The PDK used here is IHP SG13G2 with a modified .lib file: the timing, capacitance and power values were changed, while the .lef, .gds and wire RC files are unchanged. All results below are for the modified .lib, and differ from what the original PDK gives.

### config.mk
export PLATFORM = ihp-sg13g2
export DESIGN_NAME = seven_seg_scan
export DESIGN_NICKNAME = d
export VERILOG_FILES = /design/src/rtl/seven_seg_scan.sv
export SDC_FILE = /design/constraint.sdc
export NUM_CORES = 1
export LEC_CHECK = 0
export BUFFER_PORTS_ARGS = -buffer_cell sg13g2_buf_2
export CORE_MARGIN = 18
export CORE_UTILIZATION = 25
export CTS_CLUSTER_DIAMETER = 120
export DETAILED_ROUTE_END_ITERATION = 8
export GPL_ROUTABILITY_DRIVEN = 0
export LIB_FILES = /design/modified/sg13g2_stdcell_typ_1p20V_25C.lib
export PLACE_DENSITY = 0.39
export SLEW_MARGIN = 5
export SYNTH_ARGS = -nofsm -noshare
export SYNTH_HDL_FRONTEND = slang
export SYNTH_SLANG_ARGS = --single-unit
### constraint.sdc
create_clock -name clk -period 3.3 [get_ports clk]
set_input_delay 0.33 -clock clk [delete_from_list [all_inputs] [get_ports clk]]
set_output_delay 0.33 -clock clk [all_outputs]
set_load 0.05 [all_outputs]
### src/rtl/seven_seg_scan.sv
// Time-multiplexed digit scanner feeding a nibble-to-segment decoder.
// Ports: clk, rst (sync, active-high); value_in/dp_in/load (pending value),
// lz_blank (leading-zero blanking); nibble_out/dp_out (registered decoder
// inputs), digit_en (digit commons), frame_tick (start-of-frame pulse).
module seven_seg_scan #(
    parameter int NUM_DIGITS       = 4,
    parameter int SCAN_DIV         = 12000,
    parameter int BLANK_CYCLES     = 16,
    parameter bit DIGIT_ACTIVE_LOW = 1'b1
) (
    input  logic                      clk,
    input  logic                      rst,
    input  logic [4*NUM_DIGITS-1:0]   value_in,
    input  logic [NUM_DIGITS-1:0]     dp_in,
    input  logic                      load,
    input  logic                      lz_blank,
    output logic [3:0]                nibble_out,
    output logic                      dp_out,
    output logic [NUM_DIGITS-1:0]     digit_en,
    output logic                      frame_tick
);

    localparam int IW   = $clog2(NUM_DIGITS);
    localparam int MAXC = (SCAN_DIV > BLANK_CYCLES) ? SCAN_DIV : BLANK_CYCLES;
    localparam int CW   = $clog2(MAXC + 1);

    localparam logic [IW-1:0] IDX_LAST = IW'(NUM_DIGITS - 1);
    localparam logic [CW-1:0] ON_LAST  = CW'(SCAN_DIV - 1);
    localparam logic [CW-1:0] BL_LAST  = CW'(BLANK_CYCLES - 1);

    typedef enum logic {
        BLANK,
        ON
    } state_t;

    state_t                  state_q, state_d;
    logic [IW-1:0]           idx_q, idx_d;
    logic [CW-1:0]           cnt_q, cnt_d;
    logic                    init_q;
    logic [4*NUM_DIGITS-1:0] act_val, pend_val, nxt_val;
    logic [NUM_DIGITS-1:0]   act_dp, pend_dp, nxt_dp;
    logic                    lz_q;
    logic                    boundary, slot_end;
    logic [NUM_DIGITS-1:0]   blanked, en;
    logic                    hi_zero;

    // init_q marks the reset state; the first cycle after it is a frame
    // boundary, so the scan always starts from a freshly loaded value.
    always_comb begin
        state_d  = state_q;
        idx_d    = idx_q;
        cnt_d    = cnt_q + CW'(1);
        boundary = 1'b0;
        slot_end = 1'b0;
        if (init_q) begin
            boundary = 1'b1;
            state_d  = BLANK;
            idx_d    = '0;
            cnt_d    = '0;
        end else begin
            unique case (state_q)
                BLANK: begin
                    if (cnt_q == BL_LAST) begin
                        state_d = ON;
                        cnt_d   = '0;
                    end
                end
                ON: begin
                    if (cnt_q == ON_LAST) begin
                        state_d  = BLANK;
                        cnt_d    = '0;
                        slot_end = 1'b1;
                        if (idx_q == IDX_LAST) begin
                            idx_d    = '0;
                            boundary = 1'b1;
                        end else begin
                            idx_d = idx_q + IW'(1);
                        end
                    end
                end
                default: ;
            endcase
        end
    end

    // A load coinciding with the boundary goes straight to the display.
    assign nxt_val = load ? value_in : pend_val;
    assign nxt_dp  = load ? dp_in    : pend_dp;

    always_ff @(posedge clk) begin
        if (rst) begin
            state_q    <= BLANK;
            idx_q      <= '0;
            cnt_q      <= '0;
            init_q     <= 1'b1;
            act_val    <= '0;
            act_dp     <= '0;
            pend_val   <= '0;
            pend_dp    <= '0;
            lz_q       <= 1'b0;
            nibble_out <= 4'd0;
            dp_out     <= 1'b0;
            frame_tick <= 1'b0;
        end else begin
            state_q    <= state_d;
            idx_q      <= idx_d;
            cnt_q      <= cnt_d;
            init_q     <= 1'b0;
            frame_tick <= boundary;
            if (load) begin
                pend_val <= value_in;
                pend_dp  <= dp_in;
            end
            if (boundary) begin
                act_val    <= nxt_val;
                act_dp     <= nxt_dp;
                lz_q       <= lz_blank;
                nibble_out <= nxt_val[3:0];
                dp_out     <= nxt_dp[0];
            end else if (frame_tick) begin
                // Load during the frame_tick cycle still lands in this
                // frame; digit 0 is in dead time, so the swap is invisible.
                lz_q <= lz_blank;
                if (load) begin
                    act_val    <= value_in;
                    act_dp     <= dp_in;
                    nibble_out <= value_in[3:0];
                    dp_out     <= dp_in[0];
                end
            end else if (slot_end) begin
                nibble_out <= act_val[{idx_d, 2'b00} +: 4];
                dp_out     <= act_dp[idx_d];
            end
        end
    end

    // Walk down from the top digit; a digit is a leading zero while every
    // nibble at or above it is zero. A set dp keeps the digit lit.
    always_comb begin
        blanked = '0;
        hi_zero = 1'b1;
        for (int k = NUM_DIGITS - 1; k >= 1; k--) begin
            hi_zero    = hi_zero && (act_val[4*k +: 4] == 4'd0);
            blanked[k] = lz_q && hi_zero && !act_dp[k];
        end
    end

    always_comb begin
        en = '0;
        if (state_q == ON && !blanked[idx_q]) begin
            en[idx_q] = 1'b1;
        end
    end

    assign digit_en = DIGIT_ACTIVE_LOW ? ~en : en;

endmodule

### ihp-sg13g2_excerpts/config.mk
# From ihp-sg13g2/config.mk (excerpt)
# A value set with ?= is a default, which the design's own settings replace.
export DONT_USE_CELLS += \
sg13g2_lgcp_1 \
sg13g2_sighold \
sg13g2_slgcp_1 \
sg13g2_dfrbp_2
export CORE_MARGIN ?= 17.5
export PLACE_DENSITY ?= 0.65
export MIN_ROUTING_LAYER    ?= Metal2
export MAX_ROUTING_LAYER    ?= Metal5
### ihp-sg13g2_excerpts/tech.lef
# From ihp-sg13g2/lef/sg13g2_tech.lef (excerpt)
LAYER Metal2
  TYPE ROUTING ;
  DIRECTION VERTICAL ;
  PITCH 0.48 ;
  WIDTH 0.20 ;
END Metal2
LAYER Metal3
  TYPE ROUTING ;
  DIRECTION HORIZONTAL ;
  PITCH 0.42 ;
  WIDTH 0.20 ;
END Metal3
LAYER Metal4
  TYPE ROUTING ;
  DIRECTION VERTICAL ;
  PITCH 0.48 ;
  WIDTH 0.20 ;
END Metal4
LAYER Metal5
  TYPE ROUTING ;
  DIRECTION HORIZONTAL ;
  PITCH 0.42 ;
  WIDTH 0.20 ;
END Metal5
# From ihp-sg13g2/lef/sg13g2_stdcell.lef (excerpt)
SITE CoreSite
  CLASS CORE ;
  SIZE 0.48 BY 3.78 ;
END CoreSite
### ihp-sg13g2_excerpts/setRC.tcl
# From ihp-sg13g2/setRC.tcl (excerpt)
# Resistance in kohm and capacitance in pF, per um of wire. Final timing uses extracted values instead.
set_layer_rc -layer Metal2 -resistance 2.53519E-03 -capacitance 1.69121E-04
set_layer_rc -layer Metal3 -resistance 1.54329E-03 -capacitance 1.82832E-04
set_layer_rc -layer Metal4 -resistance 6.31424E-04 -capacitance 1.66454E-04
set_layer_rc -layer Metal5 -resistance 6.84051E-04 -capacitance 8.57431E-05
set_wire_rc -signal -resistance 2.07259E-03 -capacitance 1.73072E-04
set_wire_rc -clock -resistance 2.48603E-03 -capacitance 1.44812E-04
### ihp-sg13g2_excerpts/modified/cells.lib
/* modified .lib: these are not the original PDK's values */
/* Excerpt of the modified library that the flow read. It holds, for a selection of cell families,
   the type with the most instances after synthesis (run 1). It also covers part of the worst setup
   path after layout (run 1). Delay tables are given for some arcs of that path, cut to the rows and
   columns near its slews and loads. Further tables are examples, with their first few index points
   only. Everything else is left out. */
/* /design/modified/sg13g2_stdcell_typ_1p20V_25C.lib (modified) */
library (sg13g2_stdcell_typ_1p20V_25C) {
  delay_model : table_lookup;
  capacitive_load_unit (1,pf);
  leakage_power_unit : "1pW";
  time_unit : "1ns";
  voltage_unit : "1V";
  nom_voltage : 1.2;
  power_lut_template (POWER_7x7ds1) {
    variable_1 : input_transition_time;
    variable_2 : total_output_net_capacitance;
  }
  lu_table_template (TIMING_DELAY_7x7ds1) {
    variable_1 : input_net_transition;
    variable_2 : total_output_net_capacitance;
  }
  power_lut_template (passive_POWER_7x1ds1) {
    variable_1 : input_transition_time;
  }
  cell (sg13g2_a21oi_1) {
    area : 9.072;
    cell_leakage_power : 72.1205;
    pin (Y) {
      direction : "output";
      function : "!((A1*A2)+B1)";
      max_capacitance : 0.3;
      timing () {
        related_pin : "A1";
        timing_sense : negative_unate;
        timing_type : combinational;
        cell_rise (TIMING_DELAY_7x7ds1) {
          index_1 ("0.0186, 0.0966, 0.174");
          index_2 ("0.001, 0.0234");
          values ( \
            "0.0483175, 0.184064", \
            "0.0748272, 0.217497", \
            "0.0893387, 0.245606" \
          );
        }
      }
    }
    pin (A1) {
      direction : "input";
      capacitance : 0.00352629;
      rise_capacitance : 0.00349353;
      fall_capacitance : 0.00355905;
    }
    pin (A2) {
      direction : "input";
      capacitance : 0.0035679;
      rise_capacitance : 0.00362211;
      fall_capacitance : 0.0035137;
    }
    pin (B1) {
      direction : "input";
      capacitance : 0.0033676;
      rise_capacitance : 0.0034501;
      fall_capacitance : 0.00328511;
    }
  }
  cell (sg13g2_and4_1) {
    area : 14.5152;
    cell_leakage_power : 109.374;
    pin (X) {
      direction : "output";
      function : "(A*B*C*D)";
      max_capacitance : 0.3;
      timing () {
        related_pin : "D";
        timing_sense : positive_unate;
        timing_type : combinational;
        cell_rise (TIMING_DELAY_7x7ds1) {
          index_1 ("0.0966, 0.174, 0.3294");
          index_2 ("0.0234, 0.039");
          values ( \
            "0.303526, 0.35846", \
            "0.329631, 0.384551", \
            "0.371099, 0.426984" \
          );
        }
      }
    }
    pin (A) {
      direction : "input";
      capacitance : 0.00239347;
      rise_capacitance : 0.00237996;
      fall_capacitance : 0.00240697;
    }
    pin (B) {
      direction : "input";
      capacitance : 0.00252075;
      rise_capacitance : 0.00255556;
      fall_capacitance : 0.00248592;
    }
    pin (C) {
      direction : "input";
      capacitance : 0.0025161;
      rise_capacitance : 0.00256032;
      fall_capacitance : 0.00247188;
    }
    pin (D) {
      direction : "input";
      capacitance : 0.00252414;
      rise_capacitance : 0.00257789;
      fall_capacitance : 0.00247038;
    }
  }
  cell (sg13g2_buf_1) {
    area : 7.2576;
    cell_leakage_power : 72.8092;
    pin (X) {
      direction : "output";
      function : "A";
      max_capacitance : 0.3;
      timing () {
        related_pin : "A";
        timing_sense : positive_unate;
        timing_type : combinational;
        cell_fall (TIMING_DELAY_7x7ds1) {
          index_1 ("0.174, 0.3294, 0.6408");
          index_2 ("0.0234, 0.039");
          values ( \
            "0.186349, 0.226315", \
            "0.221831, 0.261689", \
            "0.27049, 0.310388" \
          );
        }
      }
    }
    pin (A) {
      direction : "input";
      capacitance : 0.00224076;
      rise_capacitance : 0.0022698;
      fall_capacitance : 0.00221171;
    }
  }
  cell (sg13g2_dfrbpq_1) {
    area : 48.9888;
    cell_leakage_power : 377.782;
    pin (Q) {
      direction : "output";
      function : "IQ";
      max_capacitance : 0.3;
      timing () {
        related_pin : "CLK";
        timing_sense : non_unate;
        timing_type : rising_edge;
        cell_rise (TIMING_DELAY_7x7ds1) {
          index_1 ("0.0186, 0.0966");
          index_2 ("0.001, 0.0234");
          values ( \
            "0.182885, 0.259221", \
            "0.226843, 0.303851" \
          );
        }
      }
    }
    pin (CLK) {
      direction : "input";
      capacitance : 0.00279738;
      rise_capacitance : 0.00299904;
      fall_capacitance : 0.0025621;
      internal_power () {
        rise_power (passive_POWER_7x1ds1) {
          index_1 ("0.0186, 0.0966, 0.174");
          values ( \
            "0.013919, 0.0134322, 0.0134655" \
          );
        }
      }
    }
    pin (D) {
      direction : "input";
      capacitance : 0.00143382;
      rise_capacitance : 0.00142363;
      fall_capacitance : 0.00144402;
    }
    pin (RESET_B) {
      direction : "input";
      capacitance : 0.00513753;
      rise_capacitance : 0.00514756;
      fall_capacitance : 0.00512916;
    }
    ff (IQ,IQN) {
      clear : "RESET_B'";
      clocked_on : "CLK";
      next_state : "D";
    }
  }
  cell (sg13g2_inv_1) {
    area : 5.4432;
    cell_leakage_power : 28.9815;
    pin (Y) {
      direction : "output";
      function : "!(A)";
      max_capacitance : 0.3;
      timing () {
        related_pin : "A";
        timing_sense : negative_unate;
        timing_type : combinational;
        cell_rise (TIMING_DELAY_7x7ds1) {
          index_1 ("0.0186, 0.0966, 0.174");
          index_2 ("0.001, 0.0234, 0.039");
          values ( \
            "0.0316696, 0.130741, 0.197331", \
            "0.0613434, 0.196164, 0.265407", \
            "0.0761673, 0.247986, 0.325305" \
          );
        }
      }
    }
    pin (A) {
      direction : "input";
      capacitance : 0.00266673;
      rise_capacitance : 0.00271486;
      fall_capacitance : 0.00261861;
    }
  }
  cell (sg13g2_mux2_1) {
    area : 18.144;
    cell_leakage_power : 118.243;
    pin (X) {
      direction : "output";
      function : "(!S*A0)+(S*A1)";
      max_capacitance : 0.3;
      timing () {
        related_pin : "A0";
        timing_sense : positive_unate;
        timing_type : combinational;
        cell_rise (TIMING_DELAY_7x7ds1) {
          index_1 ("0.0186, 0.0966, 0.174");
          index_2 ("0.001, 0.0234");
          values ( \
            "0.0793178, 0.150218", \
            "0.114972, 0.186207", \
            "0.139235, 0.211366" \
          );
        }
      }
    }
    pin (A0) {
      direction : "input";
      capacitance : 0.00336447;
      rise_capacitance : 0.00341584;
      fall_capacitance : 0.00331308;
    }
    pin (A1) {
      direction : "input";
      capacitance : 0.00349038;
      rise_capacitance : 0.00354155;
      fall_capacitance : 0.00343921;
    }
    pin (S) {
      direction : "input";
      capacitance : 0.00611088;
      rise_capacitance : 0.00616687;
      fall_capacitance : 0.00605488;
    }
  }
  cell (sg13g2_nand2_1) {
    area : 7.2576;
    cell_leakage_power : 47.9349;
    pin (Y) {
      direction : "output";
      function : "!(A*B)";
      max_capacitance : 0.3;
      internal_power () {
        related_pin : "B";
        rise_power (POWER_7x7ds1) {
          index_1 ("0.0186, 0.0966, 0.174");
          index_2 ("0.001, 0.0234");
          values ( \
            "0.00191815, 0.00206323", \
            "0.00176814, 0.00192937", \
            "0.00188254, 0.00186873" \
          );
        }
      }
    }
    pin (A) {
      direction : "input";
      capacitance : 0.00245304;
      rise_capacitance : 0.00248849;
      fall_capacitance : 0.00241759;
    }
    pin (B) {
      direction : "input";
      capacitance : 0.0025314;
      rise_capacitance : 0.00263163;
      fall_capacitance : 0.00243117;
    }
  }
  cell (sg13g2_nand2_2) {
    area : 10.8864;
    pin (Y) {
      direction : "output";
      function : "!(A*B)";
      max_capacitance : 0.6;
      timing () {
        related_pin : "B";
        timing_sense : negative_unate;
        timing_type : combinational;
        cell_fall (TIMING_DELAY_7x7ds1) {
          index_1 ("0.0966, 0.174, 0.3294, 0.6408");
          index_2 ("0.001, 0.0468");
          values ( \
            "0.0854597, 0.253528", \
            "0.105382, 0.300537", \
            "0.130282, 0.377716", \
            "0.162632, 0.498375" \
          );
        }
      }
    }
    pin (A) {
      direction : "input";
      capacitance : 0.00475288;
      rise_capacitance : 0.00483159;
      fall_capacitance : 0.00467418;
    }
    pin (B) {
      direction : "input";
      capacitance : 0.00485616;
      rise_capacitance : 0.00505946;
      fall_capacitance : 0.00465286;
    }
  }
  cell (sg13g2_nor2_1) {
    area : 7.2576;
    cell_leakage_power : 60.5342;
    pin (Y) {
      direction : "output";
      function : "!(A+B)";
      max_capacitance : 0.3;
      timing () {
        related_pin : "B";
        timing_sense : negative_unate;
        timing_type : combinational;
        cell_rise (TIMING_DELAY_7x7ds1) {
          index_1 ("0.0186, 0.0966, 0.174");
          index_2 ("0.001, 0.0234, 0.039");
          values ( \
            "0.0301271, 0.142701, 0.21928", \
            "0.0495706, 0.17271, 0.249374", \
            "0.0600731, 0.200982, 0.27874" \
          );
        }
      }
      internal_power () {
        related_pin : "B";
        rise_power (POWER_7x7ds1) {
          index_1 ("0.0186, 0.0966, 0.174");
          index_2 ("0.001, 0.0234");
          values ( \
            "0.00176056, 0.00208986", \
            "0.00169482, 0.00189022", \
            "0.00181627, 0.00187279" \
          );
        }
      }
    }
    pin (A) {
      direction : "input";
      capacitance : 0.00294946;
      rise_capacitance : 0.00292181;
      fall_capacitance : 0.0029771;
    }
    pin (B) {
      direction : "input";
      capacitance : 0.00283149;
      rise_capacitance : 0.00290299;
      fall_capacitance : 0.00275998;
    }
  }
  cell (sg13g2_o21ai_1) {
    area : 9.072;
    cell_leakage_power : 91.1808;
    pin (Y) {
      direction : "output";
      function : "!((A1+A2)*B1)";
      max_capacitance : 0.3;
      timing () {
        related_pin : "A2";
        timing_sense : negative_unate;
        timing_type : combinational;
        cell_rise (TIMING_DELAY_7x7ds1) {
          index_1 ("0.3294, 0.6408, 1.263");
          index_2 ("0.001, 0.0234, 0.039");
          values ( \
            "0.142476, 0.362037, 0.480009", \
            "0.187753, 0.468431, 0.608115", \
            "0.25341, 0.620908, 0.797159" \
          );
        }
      }
    }
    pin (A1) {
      direction : "input";
      capacitance : 0.00269724;
      rise_capacitance : 0.00277134;
      fall_capacitance : 0.00262314;
    }
    pin (A2) {
      direction : "input";
      capacitance : 0.00267248;
      rise_capacitance : 0.00282203;
      fall_capacitance : 0.00252293;
    }
    pin (B1) {
      direction : "input";
      capacitance : 0.0025677;
      rise_capacitance : 0.0026397;
      fall_capacitance : 0.00249571;
    }
  }
  cell (sg13g2_or2_1) {
    area : 9.072;
    cell_leakage_power : 86.1713;
    pin (X) {
      direction : "output";
      function : "(A+B)";
      max_capacitance : 0.3;
      timing () {
        related_pin : "A";
        timing_sense : positive_unate;
        timing_type : combinational;
        cell_rise (TIMING_DELAY_7x7ds1) {
          index_1 ("0.0186, 0.0966, 0.174");
          index_2 ("0.001, 0.0234");
          values ( \
            "0.0484754, 0.105213", \
            "0.0804361, 0.137624", \
            "0.101047, 0.158983" \
          );
        }
      }
    }
    pin (A) {
      direction : "input";
      capacitance : 0.00288844;
      rise_capacitance : 0.00287738;
      fall_capacitance : 0.00289948;
    }
    pin (B) {
      direction : "input";
      capacitance : 0.00268763;
      rise_capacitance : 0.00274828;
      fall_capacitance : 0.00262697;
    }
  }
  cell (sg13g2_tiehi) {
    area : 7.2576;
    cell_leakage_power : 24.3878;
    pin (L_HI) {
      direction : "output";
      function : "1";
    }
  }
  cell (sg13g2_xnor2_1) {
    area : 14.5152;
    cell_leakage_power : 74.0115;
    pin (Y) {
      direction : "output";
      function : "!(A^B)";
      max_capacitance : 0.3;
      timing () {
        related_pin : "A";
        timing_sense : non_unate;
        timing_type : combinational;
        cell_rise (TIMING_DELAY_7x7ds1) {
          index_1 ("0.0186, 0.0966");
          index_2 ("0.001, 0.0234");
          values ( \
            "0.0473246, 0.162181", \
            "0.0712859, 0.190167" \
          );
        }
      }
    }
    pin (A) {
      direction : "input";
      capacitance : 0.00640884;
      rise_capacitance : 0.00644668;
      fall_capacitance : 0.006371;
    }
    pin (B) {
      direction : "input";
      capacitance : 0.00580067;
      rise_capacitance : 0.00582496;
      fall_capacitance : 0.00577639;
    }
  }
}
Results with the modified .lib:
Cells and area after synthesis (run 1), for the excerpt's cell types.
Cells by type: nor2_1 (count 87, area of all instances 631.4 um^2); dfrbpq_1 (count 65, area of all instances 3184.3 um^2); nand2_1 (count 54, area of all instances 391.9 um^2); a21oi_1 (count 36, area of all instances 326.6 um^2); buf_1 (count 15, area of all instances 108.9 um^2); o21ai_1 (count 14, area of all instances 127.0 um^2); mux2_1 (count 10, area of all instances 181.4 um^2); xnor2_1 (count 8, area of all instances 116.1 um^2); or2_1 (count 5, area of all instances 45.4 um^2); inv_1 (count 5, area of all instances 27.2 um^2); and4_1 (count 4, area of all instances 58.1 um^2); nand2_2 (count 1, area of all instances 10.9 um^2); tiehi (count 1, area of all instances 7.3 um^2); types not in the excerpt (14) (count 106, area of all instances 1139.2 um^2); all cells (count 411, area of all instances 6355.6 um^2).

Cell delays on the worst setup path of the routed design (run 1). Extracted parasitics: loads include the wires, and delays are computed at the effective capacitance, not at the whole load.

Path type: register to register. Launch clock arrival: 0.3486 ns.

Arc by arc: dfrbpq_1 (timing arc CLK -> Q, edges rise -> rise, input wire delay 0.0000 ns, slew at the input 0.0324 ns, fanout 4, output load 0.0200 pF, arc delay 0.2555 ns); and4_1 (timing arc D -> X, edges rise -> rise, input wire delay 0.0003 ns, slew at the input 0.1038 ns, fanout 8, output load 0.0332 pF, arc delay 0.3402 ns); nand4_1 (timing arc D -> Y, edges rise -> fall, input wire delay 0.0004 ns, slew at the input 0.1827 ns, fanout 5, output load 0.0223 pF, arc delay 0.4561 ns); o21ai_1 (timing arc A2 -> Y, edges fall -> rise, input wire delay 0.0004 ns, slew at the input 0.4259 ns, fanout 2, output load 0.0202 pF, arc delay 0.3602 ns); nand2_2 (timing arc B -> Y, edges rise -> fall, input wire delay 0.0005 ns, slew at the input 0.2998 ns, fanout 8, output load 0.0393 pF, arc delay 0.3237 ns); buf_1 (timing arc A -> X, edges fall -> fall, input wire delay 0.0005 ns, slew at the input 0.2512 ns, fanout 8, output load 0.0310 pF, arc delay 0.2231 ns); nor2_1 (timing arc B -> Y, edges fall -> rise, input wire delay 0.0001 ns, slew at the input 0.1180 ns, fanout 1, output load 0.0085 pF, arc delay 0.0954 ns); nor4_1 (timing arc D -> Y, edges rise -> fall, input wire delay 0.0001 ns, slew at the input 0.0847 ns, fanout 1, output load 0.0022 pF, arc delay 0.0432 ns).

Arrival: 2.4482 ns. Data required time: 3.5097 ns. Slack: 1.0615 ns.

Results with the modified .lib:
==> flow_metrics.env, run 1 <==
export IMPL_via_per_inst=5.68
export IMPL_grt_setup_unrepaired="false"
export IMPL_htreeDepth=4
export IMPL_drive_gt1_frac=0.0956
export IMPL_post_route_util=0.323
export IMPL_num_rows=41
export IMPL_antennaDiodeCount=0
export IMPL_dpl_worst_slack_ns=0.979
export IMPL_crit_fanout=8
export IMPL_grt_max_degree=17
export IMPL_powerDensity_nw_per_um2=354
export IMPL_fin_skew_ns=0.00966
export IMPL_cts_resized_gates=0
export IMPL_fin_area_um2=7960
export IMPL_cts_buffers=17
export IMPL_synth_area_top_cells="dfrbpq_1, nor2_1, nand2_1"
export IMPL_whs_path_depth=3
export IMPL_intPower_mw=2.40
export IMPL_grt_pass1_vias=3249
export IMPL_setup_ws_ns=1.06
export IMPL_yosys_warnings=1
export IMPL_seq_area_frac_synth=0.501
export IMPL_post_cts_repair_setup_buffers=0
export IMPL_area_growth_pct=25.2
export IMPL_failed_checks="max-fanout violations"
export IMPL_status="complete, but fails checks"
export IMPL_pin_count=34
export IMPL_wl_mm=14.1
export IMPL_seq_area_um2=3180
export IMPL_arrival_ns=2.45
export IMPL_drv_slew=0
export IMPL_p_clk_frac=0.448
export IMPL_vias=3089
export IMPL_yosys_area_share_simple=0.298
export IMPL_ant_nets=0
export IMPL_design_power_total_mw=2.82
export IMPL_drt_iter0_drc=196
export IMPL_finalHoldViolations=0
export IMPL_synth_compound_area_frac=0.104
export IMPL_min_period_ns=2.24
export IMPL_fin_cells=544
export IMPL_synth_avg_cell_area_um2=15.5
export IMPL_multi_input_area_um2=2950
export IMPL_chipHeight_um=195
export IMPL_maxCapViolCount=0
export IMPL_synth_comb_area_leader="simple AND/OR/NAND/NOR gates"
export IMPL_finalSetupViolations=0
export IMPL_cts_sinks=65
export IMPL_leakagePower_nw=473
export IMPL_required_ns=3.51
export IMPL_wl_per_cell_um=25.8
export IMPL_ctsHoldBuffers=0
export IMPL_finalSetupTns_ns=0
export IMPL_holdWs_ns=0.174
export IMPL_synthesis_area_um2=6360
export IMPL_first_pass_iters=4
export IMPL_vdd_drop_max_mv=4.82
export IMPL_drv_fanout=1
export IMPL_clock_latency_ns=0.35
export IMPL_synth_cell_types=27
export IMPL_worst_setup_path_type="flop to flop"
export IMPL_grt_pass1_wl_mm=21.9
export IMPL_min_period_over_period=0.678
export IMPL_worstMarginPinSlew_ns=0.543
export IMPL_place_area_um2=7130
export IMPL_fillCellCount=1683
export IMPL_dp_hpwl_mm=10.9
export IMPL_grt_use_total=0.0518
export IMPL_p_seq_frac=0.505
export IMPL_cts_root_buffer="buf_8"
export IMPL_fmax_mhz=447
export IMPL_p_sw_frac=0.147
export IMPL_die_x_um=195
export IMPL_hold_path_class="input pin to flop"
export IMPL_yosysMostFrequentCell="nor2_1"
export IMPL_synth_top_area_share=0.501
export IMPL_placed_cells=512
export IMPL_core_area_um2=24600
export IMPL_antenna_found_initial=0
export IMPL_endpoint_kind="flop"
export IMPL_clk_pin_slew_ns=0.03
export IMPL_synth_top_cell_by_area="dfrbpq_1"
export IMPL_drc=0
export IMPL_initial_core_util=0.258
export IMPL_grt_overflow=0
export IMPL_comb_power_share=0.047
export IMPL_synthCells=411
export IMPL_r2r_cells=7
export IMPL_io_buffers=33
export IMPL_fin_nets=555
export IMPL_synthMuxAreaShare=0.0285
export IMPL_die_area_um2=38200
export IMPL_slew_headroom=0.783
export IMPL_synth_xor_area_frac=0.0343
export IMPL_yosys_most_used_dff="dfrbpq_1"
export IMPL_netSwitchingPower_mw=0.413
export IMPL_clockBufferDepth=2
export IMPL_critPathLaunchType="flop"
export IMPL_synth_seq_cells=65
export IMPL_tritoncts="built"
export IMPL_tapCellCount=0
export IMPL_netlist_top_cells_count="nor2_1, dfrbpq_1, nand2_1, a21oi_1, nor4_1"
## logic make-up (layout without fill, tap and decap cells)
logic type      count (synthesis)  count (layout)
buf+inv                        27              96
other cells                     1              65
xor+xnor                       15              15
flops                          65              65
compound gates                 66              66
mux                            10              10
simple gates                  227             227
## critical path, stage by stage, from the launching register on
cell and delay [ns]:
dfrbpq_1 0.26, and4_1 0.34, nand4_1 0.46, o21ai_1 0.36
nand2_2 0.32, buf_1 0.22, nor2_1 0.10, nor4_1 0.04
## path summary, 6_finish.rpt
| kind | end | startpoint | slack (ns) |
|---|---|---|---|
| worst max-delay path | act_val[11]$_SDFFE_PP0P_ | cnt_q[1]$_SDFF_PP0_ | 1.06 |
| worst min-delay path | act_val[15]$_SDFFE_PP0P_ | value_in[15] | 0.17 |
| worst max register to register | act_val[11]$_SDFFE_PP0P_ | cnt_q[1]$_SDFF_PP0_ | 1.06 |
| worst min register to register | act_val[5]$_SDFFE_PP0P_ | pend_val[5]$_SDFF_PP0_ | 0.33 |
## power groups by stage
stage,Combinational [mW],Clock [mW],Sequential [mW]
after floorplan,0.0832,0,1.43
after CTS,0.134,1.29,1.42
final,0.133,1.26,1.42
after detailed placement,0.134,0,1.44
after global routing,0.152,1.33,1.43
after global placement,0.134,0,1.44
## per-layer routing
layer	track usage	wire [um]
Metal5	0	0
Metal4	0	165
Metal3	0.0866	6550
Metal2	0.125	7340
## layout make-up
| class | instances | share of cell area |
|---|---|---|
| clock inverters | 15 | 0.0103 |
| inverters | 5 | 0.00342 |
| flip-flops and latches | 65 | 0.400 |
| clock buffers | 17 | 0.0942 |
| tie cells | 65 | 0.0593 |
| repair buffers | 59 | 0.0616 |
| multi-input cells | 318 | 0.371 |
## state kept, by name, summed over array words and instances, names as in the netlist
signal	count
act_val	16
pend_val	16
cnt_q	14
act_dp	4
nibble_out	4
pend_dp	4
idx_q	2
dp_out	1
frame_tick	1
init_q	1
lz_q	1
state_q	1
## layout by cell type, fill, tap and decap left out, drive strengths merged, types with 14 or more instances in the layout
cell,Yosys,layout
o21ai,14,14
tiehi,1,65
dfrbpq,65,65
nand2,55,55
buf,22,76
nand2b,21,21
a21oi,36,36
nor4,27,27
inv,5,20
nor2,87,87
Note: power is estimated with default switching activity, not from simulation.
==> run 2, diff against run 1 <==
PLACE_DENSITY = 0.41   (was 0.39)
clock period = 2.05 ns   (was 3.3 ns; I/O delays follow)
Results with the modified .lib:
==> flow_metrics.env, run 2 (synthesized netlist as in run 1, its figures left out) <==
export IMPL_required_ns=1.85
export IMPL_drive_gt1_frac=0.104
export IMPL_cts_buffers=17
export IMPL_fin_skew_ns=0.0178
export IMPL_critPathTopFamily="simple AND/OR/NAND/NOR gates"
export IMPL_dpl_worst_slack_ns=0.176
export IMPL_antennaDiodeCount=0
export IMPL_min_period_ns=1.87
export IMPL_initial_core_util=0.258
export IMPL_grt_pass1_wl_mm=21.9
export IMPL_critPathLaunchType="flop"
export IMPL_grt_max_degree=17
export IMPL_final_cell_mix="nor2_1, dfrbpq_1, tiehi"
export IMPL_min_from="dp_in[1]"
export IMPL_post_route_util=0.335
export IMPL_status="complete, but fails checks"
export IMPL_slowest_stage="dfrbpq_1"
export IMPL_htreeDepth=4
export IMPL_clk_pin_slew_ns=0.03
export IMPL_worst_setup_path_type="flop to output port"
export IMPL_metal2Wirelength_mm=6.81
export IMPL_grt_use_total=0.0520
export IMPL_finalSetupViolations=0
export IMPL_holdWs_ns=0.0553
export IMPL_via_per_inst=5.59
export IMPL_vdd_drop_max_mv=7.55
export IMPL_dp_hpwl_mm=10.9
export IMPL_use_metal4=0
export IMPL_hold_path_class="input pin to flop"
export IMPL_clock_latency_ns=0.35
export IMPL_area_growth_pct=29.7
export IMPL_arrival_ns=1.67
export IMPL_top_regs="act_val x16, pend_val x16, cnt_q x14"
export IMPL_worstMarginPinSlew_ns=0.410
export IMPL_maxCapViolCount=0
export IMPL_antenna_found_initial=0
export IMPL_crit_chain="nand2b_1 -> nor2_1 -> o21ai_1 -> o21ai_1 -> a21oi_1 -> nand2b_1 -> buf_2"
export IMPL_cts_sinks=65
export IMPL_max_stage_delay_ns=0.33
export IMPL_r2r_end="dp_out$_SDFFE_PP0P_"
export IMPL_tritoncts="built"
export IMPL_drv_fanout=1
export IMPL_num_rows=41
export IMPL_core_area_um2=24600
export IMPL_fmax_mhz=534
export IMPL_grtUsagemetal3=0.0901
export IMPL_tapCellCount=0
export IMPL_chipHeight_um=195
export IMPL_fin_nets=576
export IMPL_slew_headroom=0.837
export IMPL_whs_path_depth=3
export IMPL_endpoint_kind="output port"
export IMPL_cts_root_buffer="buf_8"
export IMPL_wl_per_cell_um=24.5
export IMPL_layout_commonest_cell="nor2_1"
export IMPL_hold_path_endpoint="act_dp[1]$_SDFFE_PP0P_"
export IMPL_drv_slew=0
export IMPL_die_area_um2=38200
export IMPL_r2r_cells=7
export IMPL_drc=0
export IMPL_timing_rr_start="cnt_q[1]$_SDFF_PP0_"
export IMPL_pin_count=34
export IMPL_die_x_um=195
export IMPL_powerDensity_nw_per_um2=550
export IMPL_vias=3160
export IMPL_failed_checks="max-fanout violations"
export IMPL_fin_area_um2=8240
export IMPL_min_period_over_period=0.913
export IMPL_regToRegSetupSlack_ns=0.20
export IMPL_drt_iter0_drc=163
export IMPL_finalHoldViolations=0
export IMPL_grt_pass1_vias=3280
export IMPL_grt_setup_unrepaired="true"
export IMPL_place_area_um2=7240
export IMPL_busiest_layer="Metal2"
export IMPL_leakagePower_nw=469
export IMPL_clockBufferDepth=2
export IMPL_ant_nets=0
export IMPL_crit_fanout=8
export IMPL_io_buffers=33
export IMPL_route_metal4_wl_um=370
export IMPL_cp_buffers_inverters=1
export IMPL_dr_wl_metal3_mm=6.68
export IMPL_grt_overflow=0
export IMPL_design_power_total_mw=4.54
export IMPL_setup_ws_ns=0.178
export IMPL_use_metal2=0.121
export IMPL_first_pass_iters=4
export IMPL_wl_mm=13.9
[run 2: per-layer routing]
layer,part of all wire,vias up
Metal5,0.00058,-
Metal3,0.48,55
Metal1,-,1702
Metal2,0.49,1401
Metal4,0.027,2
[run 2: power breakdown]
part	internal [mW]	switching, mW	total [mW]
sequential	2.25	0.0361	2.29
combinational	0.101	0.131	0.233
clock	1.53	0.482	2.01
total	3.88	0.650	4.54
[run 2: final cells by class]
| class | instances | area [um^2] |
|---|---|---|
| timing repair buffer | 80 | 762 |
| fill | 1664 | 16400 |
| clock buffer | 17 | 749 |
| sequential | 65 | 3180 |
| clock inverter | 15 | 81.6 |
| tie | 65 | 472 |
| multi-input combinational | 318 | 2970 |
| inverter | 5 | 27.2 |
[run 2: worst max path at each step]
stage | from | to | slack (ns) | cells past startpoint
global route | cnt_q[1]$_SDFF_PP0_ | nibble_out[2]$_SDFFE_PP0P_ | -0.001 | 7
CTS | idx_q[0]$_SDFF_PP0_ | digit_en[2] | 0.13 | 5
finish | idx_q[0]$_SDFF_PP0_ | digit_en[1] | 0.18 | 7
floorplan | cnt_q[1]$_SDFF_PP0_ | dp_out$_SDFFE_PP0P_ | 0.47 | 8
global placement | cnt_q[1]$_SDFF_PP0_ | nibble_out[2]$_SDFFE_PP0P_ | 0.20 | 7
detailed placement | cnt_q[1]$_SDFF_PP0_ | nibble_out[2]$_SDFFE_PP0P_ | 0.18 | 7
[run 2: timing repair]
item | in CTS | in global routing
setup buffers | 0 | 1
hold buffers | 0 | 9
setup endpoints to repair | 0 | 15
resized for setup | 0 | 3
hold endpoints to repair | 0 | 9
[run 2: through the flow]
step / instances / TNS [ns]
after detailed placement: 523 / 0
after CTS: 555 / 0
final: 565 / 0
after global routing: 565 / -0.00106
after global placement: 523 / 0
after floorplan: 475 / 0
[run 2: worst min-delay path: stages]
cell and delay [ns]:
buf_2 0.07, nor2_1 0.06, nor4_1 0.03
